--- config.mk ---
export PLATFORM = asap7
export DESIGN_NAME = tt_sweep
export DESIGN_NICKNAME = d
export VERILOG_FILES = /design/src/rtl/tt_sweep_pkg.sv /design/src/rtl/tt_popcount.sv /design/src/rtl/tt_sweep.sv
export SDC_FILE = /design/constraint.sdc
export NUM_CORES = 1
export LEC_CHECK = 0
export ABC_AREA = 1
export BUFFER_PORTS_ARGS = -buffer_cell BUFx2_ASAP7_75t_R
export CAP_MARGIN = 10
export CORE_ASPECT_RATIO = 2
export CORE_MARGIN = 1.5
export CORE_UTILIZATION = 40
export CORNER = BC
export DETAILED_ROUTE_END_ITERATION = 10
export PLACE_DENSITY_LB_ADDON = 0.05
export SYNTH_ARGS = -nofsm -noshare
export SYNTH_HDL_FRONTEND = slang
export SYNTH_SLANG_ARGS = --single-unit
--- constraint.sdc ---
# times in ps, capacitances in fF
create_clock -name clk -period 470 [get_ports clk]
set_clock_uncertainty 10 [all_clocks]
set_input_delay 47 -clock clk [delete_from_list [all_inputs] [get_ports clk]]
set_output_delay 47 -clock clk [all_outputs]
set_load 0.5 [all_outputs]
--- src/rtl/tt_sweep_pkg.sv ---
// Shared types and defaults for the truth-table sweep harness.
package tt_sweep_pkg;

  localparam int unsigned N_IN_DEF   = 4;
  localparam int unsigned SETTLE_DEF = 2;

  typedef enum logic [1:0] {
    IDLE   = 2'd0,
    APPLY  = 2'd1,
    RESULT = 2'd2
  } state_t;

endpackage

--- src/rtl/tt_popcount.sv ---
// Combinational population count of a truth-table difference word.
module tt_popcount #(
  parameter int unsigned IN_W  = 16,
  parameter int unsigned OUT_W = 5
) (
  input  logic [IN_W-1:0]  bits,
  output logic [OUT_W-1:0] count
);

  // Sum of set bits.
  always_comb begin
    count = '0;
    for (int i = 0; i < int'(IN_W); i++) begin
      count = count + OUT_W'(bits[i]);
    end
  end

endmodule

--- src/rtl/tt_sweep.sv ---
// Sweeps every input vector through a combinational stage, builds its truth
// table and compares it with an expected table; result on a valid/ready port.
module tt_sweep
  import tt_sweep_pkg::*;
#(
  parameter int unsigned N_IN   = N_IN_DEF,
  parameter int unsigned SETTLE = SETTLE_DEF
) (
  input  logic                 clk,
  input  logic                 rst_n,
  input  logic                 start,
  input  logic [(2**N_IN)-1:0] exp_tt,
  output logic [N_IN-1:0]      vec_out,
  input  logic                 s_in,
  output logic                 busy,
  output logic                 tt_valid,
  input  logic                 tt_ready,
  output logic [(2**N_IN)-1:0] tt_data,
  output logic                 mismatch,
  output logic [N_IN:0]        err_cnt
);

  localparam int unsigned TT_W  = 2**N_IN;
  localparam int unsigned ERR_W = N_IN + 1;
  localparam int unsigned CNT_W = (SETTLE > 1) ? $clog2(SETTLE) : 1;

  state_t           state;
  logic [CNT_W-1:0] cnt;
  logic [N_IN-1:0]  vec;
  logic [TT_W-1:0]  exp_q;
  logic [TT_W-1:0]  tt_next;
  logic [TT_W-1:0]  diff;
  logic [ERR_W-1:0] pop;
  logic             last_step;
  logic             last_vec;

  assign last_step = (cnt == CNT_W'(SETTLE - 1));
  assign last_vec  = (vec == N_IN'(TT_W - 1));
  assign vec_out   = vec;

  // Table as it will be after the current sample lands; lets the final
  // compare and popcount be registered on the same edge as the last sample.
  always_comb begin
    tt_next      = tt_data;
    tt_next[vec] = s_in;
  end

  assign diff = tt_next ^ exp_q;

  tt_popcount #(
    .IN_W  (TT_W),
    .OUT_W (ERR_W)
  ) u_popcount (
    .bits  (diff),
    .count (pop)
  );

  // Sweep controller: accept start, step vectors with settle delay, hold result.
  always_ff @(posedge clk or negedge rst_n) begin
    if (!rst_n) begin
      state    <= IDLE;
      cnt      <= '0;
      vec      <= '0;
      exp_q    <= '0;
      busy     <= 1'b0;
      tt_valid <= 1'b0;
      tt_data  <= '0;
      mismatch <= 1'b0;
      err_cnt  <= '0;
    end else begin
      case (state)
        IDLE: begin
          if (start) begin
            state <= APPLY;
            vec   <= '0;
            cnt   <= '0;
            exp_q <= exp_tt;
            busy  <= 1'b1;
          end
        end
        APPLY: begin
          if (last_step) begin
            cnt     <= '0;
            tt_data <= tt_next;
            if (last_vec) begin
              state    <= RESULT;
              vec      <= '0;
              tt_valid <= 1'b1;
              mismatch <= |diff;
              err_cnt  <= pop;
            end else begin
              vec <= vec + N_IN'(1);
            end
          end else begin
            cnt <= cnt + CNT_W'(1);
          end
        end
        RESULT: begin
          if (tt_ready) begin
            state    <= IDLE;
            tt_valid <= 1'b0;
            busy     <= 1'b0;
          end
        end
        default: state <= IDLE;
      endcase
    end
  end

endmodule

==> run_results.csv, run 1 <==
group,metric,value,unit
clocking,cts_root_buf,"BUFx4",
floorplanning,ios,49,
worst_setup_path,critPathLaunch,"vec_out[2]$_DFFE_PN0P_",
yosys,syn_area_per_cell,0.133,µm²
floorplanning,die-area,199,µm²
routing,viasPerCell,5.56,
clocking,h-tree-depth,2,
worst_setup_path,cp_max_fo,6,
clocking,cts_buffer_depth,2,
yosys,async_reset_ff_share,100,%
yosys,synth_xor_area_share,5.03,%
routing,wirelength,1.04,mm
worst_setup_path,r2r_cells,18,
clocking,clkSinkCount,47,
timing,rsz0062_at_grt,"true",
routing,drc,0,
routing,wire_per_inst,1.71,µm
routing,wl_m2,351,µm
clocking,cts_tree,"done",
timing,fmax,2030,MHz
yosys,postSynthCellCount,362,
global_routing,grt_overflow,0,
routing,wl_m3,594,µm
yosys,synth_fa_ha_area_share,4.51,%
worst_setup_path,reg2reg_from,"vec_out[2]$_DFFE_PN0P_",
yosys,ys.flop_type,"DFFASRHQNx1",
routing,postRouteAntennaNets,0,
clocking,clk_pin_slew_worst_paths,24,ps
placement,io_buffer_count,48,
worst_setup_path,r2r_end,"err_cnt[2]$_DFFE_PN0P_",
final_layout,nets,526,
routing,first_pass_iters,3,
placement,hpwl,844,µm
floorplanning,rows,57,
yosys,ys_seq_elements,47,
global_routing,grt.total_usage,6.66,%
timing,worstMarginPinSlew,188,ps
outcome,outcome,"complete, but fails checks",
yosys,netlist_area,48.1,µm²
yosys,synth-simple-area-share,24.3,%
worst_setup_path,crit_path_end,"err_cnt[2]$_DFFE_PN0P_",
min_path,hp-class,"input port to register",
clocking,cts_made_buffers,5,
yosys,synth_area_leader_cell,"DFFASRHQNx1",
yosys,seq_area_frac_synth,37.0,%
timing,fin_ws,-21.4,ps
timing,fin_setup_tns,-75.2,ps
final_layout,drive_gt1_share,30.6,%
routing,via_count,3393,
floorplanning,dieWidth,10.8,µm
final_layout,diodes,0,
final_layout,synthToLayoutAreaGrowth,26.7,%
global_routing,grt_pass1_vias,3420,
worst_setup_path,critPathKind,"register to register",
timing,setup_viol_count_final,4,
floorplanning,fp.dieH,18.5,µm
yosys,synth_warnings,1,
worst_setup_path,start_kind,"register",
timing,maxSlewHeadroom,41.1,%
worst_setup_path,r2r_slack,-21,ps
outcome,violations,"setup timing",
run,maxCapViolations,0,
timing,period_share,105,%
routing,highest_layer,"M5",
clocking,cts_hold_buffers,0,
routing,wl_m4,56,µm
yosys,netlist_top_cells_area,"DFFASRHQNx1 37%, NOR2x1 11%, AO21x1 9.1%",
worst_setup_path,worst_ep_required_time,492,ps
global_routing,grt_max_degree,48,
floorplanning,core,119,µm²
yosys,ys_types,32,
worst_setup_path,cp-end-kind,"register",
yosys,synth_top_area_share,37.0,%
yosys,synth_comb_area_leader,"simple AND/OR/NAND/NOR gates",
clocking,worstSkewPairLatency,44,ps
global_routing,grt_pass1_wl,1.66,mm
yosys,synth_compound_area_share,20.7,%
timing,period_needed,491,ps
timing,hold_viol_final,0,
routing,drt_iter0_markers,55,
worst_setup_path,crit_arrival,513,ps
floorplanning,start_util,40.5,%
placement,routabilityCongestion,0.549,
timing,slew_viol_final,0,
cell families (layout without fill, tap and decap cells):
kind of cell             Yosys count  after routing
buffers and inverters             72            160
AND/OR/NAND/NOR                  117            117
flip-flops                        47             47
XOR/XNOR                          15             15
AO/OA/AOI/OAI                     99             99
other                              1             47
adder cells (fa/ha/maj)           11             11
Yosys cell counts (2+ instances only):
master / number
AOI21x1: 16
FAx1: 10
XOR2x2: 5
AND4x1: 2
NOR3x1: 10
INVx2: 5
XNOR2x2: 9
DFFASRHQNx1: 47
AND2x2: 5
NAND2x2: 7
NOR2x1: 59
OAI21x1: 22
OA21x2: 9
INVx5: 2
INVx1: 51
BUFx6f: 3
NAND2x1: 16
BUFx2: 9
NAND3x1: 2
AND3x1: 11
AO21x1: 50
AO32x1: 2
worst min path at each step:
stage / from / cells past startpoint / slack (ps) / end
after floorplan: rst_n / 0 / 20 / busy$_DFFE_PN0P_
final: exp_tt[12] / 2 / 1 / exp_q[12]$_DFFE_PN0P_
after global placement: err_cnt[4]$_DFFE_PN0P_ / 2 / 36 / err_cnt[4]$_DFFE_PN0P_
after detailed placement: busy$_DFFE_PN0P_ / 2 / 37 / busy$_DFFE_PN0P_
after CTS: exp_tt[1] / 2 / 1 / exp_q[1]$_DFFE_PN0P_
after global routing: exp_tt[11] / 2 / 0.1 / exp_q[11]$_DFFE_PN0P_
flip-flops by register name, indices dropped and copies added (netlist names):
register,flops
err_cnt,5
exp_q,16
tt_data,16
cnt,1
state,2
mismatch,1
tt_valid,1
vec_out,4
busy,1
worst max-delay path, cell delays in order (launching register included):
cell	delay, ps
DFFASRHQNx1	56
BUFx3	19
BUFx3	16
AND3x1	23
NOR2x1	8
AO21x1	20
XNOR2x2	23
FAx1	51
FAx1	37
BUFx3	19
FAx1	25
INVx1	13
FAx1	55
FAx1	23
INVx1	15
FAx1	22
INVx1	12
XOR2x2	21
AOI21x1	8
through the flow:
step | hold WS, ps | util, % | cell area [µm²] | worst slack, ps | std cells
final | 1.35 | 51.3 | 61.0 | -21.4 | 610
after global routing | 0.146 | 51.3 | 61.0 | -43.9 | 610
after CTS | 1.09 | 50.9 | 60.5 | -17.9 | 607
after detailed placement | 36.8 | 49.9 | 59.3 | -12.9 | 596
after global placement | 36.2 | 49.9 | 59.3 | -9.08 | 596
after floorplan | 20.1 | - | 50.2 | -13.0 | 408
placed cells by master (no fill, tap or decap), types with 2 or more instances in the layout:
master / synthesis / layout
NAND3x1: 2 / 2
AOI21x1: 16 / 16
AO21x1: 50 / 50
NOR2x2: 1 / 2
OAI21x1: 22 / 22
NAND2x1: 16 / 14
TIEHIx1: 1 / 47
AND4x1: 2 / 2
NOR2x1: 59 / 58
AO32x1: 2 / 2
BUFx6f: 3 / 2
BUFx2: 9 / 48
XOR2x2: 5 / 5
BUFx4: 0 / 5
NAND2x2: 7 / 9
NOR3x1: 10 / 9
INVx2: 5 / 5
BUFx3: 0 / 44
INVx5: 2 / 3
AND3x1: 11 / 11
AND2x2: 5 / 5
OA21x2: 9 / 9
INVx1: 51 / 51
FAx1: 10 / 10
XNOR2x2: 9 / 9
DFFASRHQNx1: 47 / 47
layout make-up:
| class | count | area, µm² |
|---|---|---|
| flip-flops and latches | 47 | 17.8 |
| clock inverters | 2 | 0.190 |
| inverters | 58 | 2.73 |
| tie cells | 47 | 2.06 |
| fillers | 680 | 57.9 |
| well taps | 114 | 3.32 |
| repair buffers | 94 | 7.64 |
| multi-input cells | 242 | 26.5 |
| clock buffers | 6 | 0.685 |
per-layer routing:
metal | global-route usage (%) | up-vias
M7 | 0 | -
M6 | 0 | 0
M5 | 2.33 | 0
M4 | 1.72 | 31
M3 | 15.7 | 111
M2 | 12.2 | 1909
M1 | - | 1342
timing repair:
item,CTS,global route
setup buffers,3,3
setup endpoints to repair,4,5
pin swaps,1,15
gates resized for setup,0,3
Power of run 1 is left out: the tool's default activity adds up to more than one toggle a clock period on the data nets, which glitch-free logic cannot reach.
==> run 2: changes to the inputs <==
Settings changed: ABC_AREA 1 to 0.
==> run 2 against run 1 <==
  * The run still ends with setup timing unresolved
  * Highest routed layer unchanged
  * Wire length increased by 14%
  * Non-clock buffer count increased by 31
  * Core utilization increased by 2.1 points
  * Largest cell class unchanged
  * Die area decreased by 0.80%
==> run_results.csv, run 2 <==
group,metric,value,unit
clocking,cts_made_buffers,5,
yosys,postSynthCellCount,349,
yosys,async_reset_ff_share,100,%
yosys,netlist_area,47.6,µm²
min_path,hp-class,"input port to register",
clocking,clkSinkCount,47,
timing,setup_viol_count_final,4,
timing,period_needed,534,ps
routing,drc,0,
yosys,netlist_top_cells_area,"DFFASRHQNx1 37%, AO21x1 6.8%, OA21x2 5.4%",
timing,fin_ws,-63.5,ps
yosys,synth_area_leader_cell,"DFFASRHQNx1",
timing,worstMarginPinSlew,164,ps
worst_setup_path,cp_max_fo,7,
outcome,outcome,"complete, but fails checks",
global_routing,grt_pass1_wl,1.86,mm
floorplanning,dieWidth,10.7,µm
routing,wirelength,1.19,mm
final_layout,utilization,53.4,%
worst_setup_path,worst_ep_required_time,493,ps
floorplanning,start_util,41.1,%
routing,wl_m2,353,µm
final_layout,nets,536,
floorplanning,die-area,198,µm²
clocking,cts_root_buf,"BUFx4",
yosys,synth_warnings,1,
routing,via_count,3733,
final_layout,reg.largest.list,"exp_q (16), tt_data (16), err_cnt (5)",
floorplanning,rows,56,
yosys,synth_top_area_share,37.4,%
placement,pre_cts_slack,-76.5,ps
timing,hold_viol_final,0,
routing,first_pass_iters,4,
final_layout,drive_gt1_share,43.3,%
timing,fmax,1870,MHz
timing,slew_viol_final,0,
worst_setup_path,start_kind,"register",
clocking,clk_pin_slew_worst_paths,24,ps
routing,wl_m4,56,µm
routing,postRouteAntennaNets,0,
timing,period_share,114,%
global_routing,grt_max_degree,48,
timing,maxSlewHeadroom,48.8,%
floorplanning,core,116,µm²
global_routing,grt.total_usage,7.55,%
placement,dp_cells,596,
final_layout,synthToLayoutAreaGrowth,30.1,%
clocking,cts_buffer_depth,2,
routing,wire_per_inst,1.93,µm
yosys,seq_area_frac_synth,37.4,%
routing,drt_iter0_markers,102,
global_routing,grt_util_m3,18.7,%
floorplanning,fp.dieH,18.4,µm
placement,hpwl,991,µm
floorplanning,ios,49,
placement,io_buffer_count,48,
worst_setup_path,critPathKind,"register to register",
global_routing,grt_overflow,0,
clocking,cts_tree,"done",
yosys,synthTopCellsByCount,"47 x DFFASRHQNx1, 44 x INVx1, 37 x AO21x1",
outcome,violations,"setup timing",
final_layout,diodes,0,
final_layout,layout_commonest_cell,"BUFx3",
yosys,syn_area_per_cell,0.137,µm²
clocking,worstSkewPairLatency,46,ps
final_layout,instances_no_fill,618,
yosys,synth.most_common_cell,"DFFASRHQNx1",
clocking,h-tree-depth,2,
global_routing,grt_most_used_layer,"M3",
yosys,ys_types,37,
worst_setup_path,crit_arrival,557,ps
timing,rsz0062_at_grt,"true",
yosys,ys.flop_type,"DFFASRHQNx1",
worst_setup_path,cp-end-kind,"register",
final_layout,most-common-layout-cells,"69 x BUFx3, 53 x BUFx2, 47 x DFFASRHQNx1, 47 x TIEHIx1, 43 x INVx1",
run,maxCapViolations,0,
placement,routabilityCongestion,0.579,
routing,viasPerCell,6.04,
global_routing,m2_usage,12.6,%
global_routing,use_m4,1.60,%
yosys,ys_seq_elements,47,
routing,wl_m3,725,µm
global_routing,grt_pass1_vias,3618,
-- run 2: logic make-up (layout without fill, tap and decap cells) --
kind of cell / Yosys count / after routing / share of synthesized area (%)
other: 1 / 47 / 0.0918
buffers and inverters: 69 / 180 / 9.27
xor gates and xnor gates: 14 / 14 / 4.71
and+or+nand+nor: 122 / 122 / 24.7
AOI/OAI and AO/OA: 84 / 84 / 19.0
DFF: 47 / 47 / 37.4
adders and majority gates: 12 / 12 / 4.83
-- run 2: what timing repair did --
item                                    in CTS  in global routing
resized for setup                            3                  0
pin swaps                                    4                  8
hold buffers                                 0                  5
gates cloned                                 0                  0
setup buffers                                6                  3
hold endpoints to repair                     0                  5
endpoints found under the setup margin       5                  5
-- run 2: path summary, 6_finish.rpt --
| path | startpoint | end | slack [ps] | depth (start not counted) |
|---|---|---|---|---|
| max | vec_out[1]$_DFFE_PN0P_ | err_cnt[3]$_DFFE_PN0P_ | -64 | 18 |
| min | exp_tt[11] | exp_q[11]$_DFFE_PN0P_ | 2 | 2 |
| max reg2reg | vec_out[1]$_DFFE_PN0P_ | err_cnt[3]$_DFFE_PN0P_ | -64 | 18 |
| min reg2reg | tt_data[7]$_DFFE_PN0P_ | tt_data[7]$_DFFE_PN0P_ | 38 | 2 |
| max in group asynchronous | rst_n | vec_out[2]$_DFFE_PN0P_ | 396 | 1 |
| min in group asynchronous | rst_n | exp_q[1]$_DFFE_PN0P_ | 18 | 1 |
-- run 2: layout make-up --
class,count,area (µm²)
Fill cell,689,54.0
Multi-Input combinational cell,232,25.5
Sequential cell,47,17.8
Timing Repair Buffer,125,10.3
Tap cell,112,3.27
Inverter,47,2.20
Tie cell,47,2.06
Clock buffer,5,0.510
Clock inverter,3,0.277
-- run 2: critical path, stage by stage (launching register included) --
cell and delay, ps:
DFFASRHQNx1 55, BUFx6f 21, BUFx3 18, OR4x1 26, AO21x1 18, XOR2x2 29
FAx1 46, FAx1 53, FAx1 32, INVx1 13, FAx1 50, FAx1 24
INVx1 17, BUFx3 17, MAJx2 23, AOI211x1 12, AND5x1 29, OA21x2 17
OR4x1 12
-- run 2: per-layer routing --
| metal | vias up | part of all wire, % |
|---|---|---|
| M5 | 0 | 4.8 |
| M7 | - | 0 |
| M3 | 159 | 61 |
| M2 | 2101 | 30 |
| M1 | 1426 | - |
| M4 | 47 | 4.7 |
| M6 | 0 | 0 |
-- run 2: metrics by stage --
| step | hold slack, ps | TNS (ps) | instance area (µm²) |
|---|---|---|---|
| floorplan | 20.1 | -135 | 49.9 |
| global placement | 37.8 | -195 | 59.9 |
| detailed placement | 37.8 | -210 | 59.9 |
| CTS | 1.15 | -176 | 61.3 |
| global route | -0.0655 | -253 | 62.0 |
| finish | 1.55 | -166 | 62.0 |
Power of run 2 is left out for the same reason.
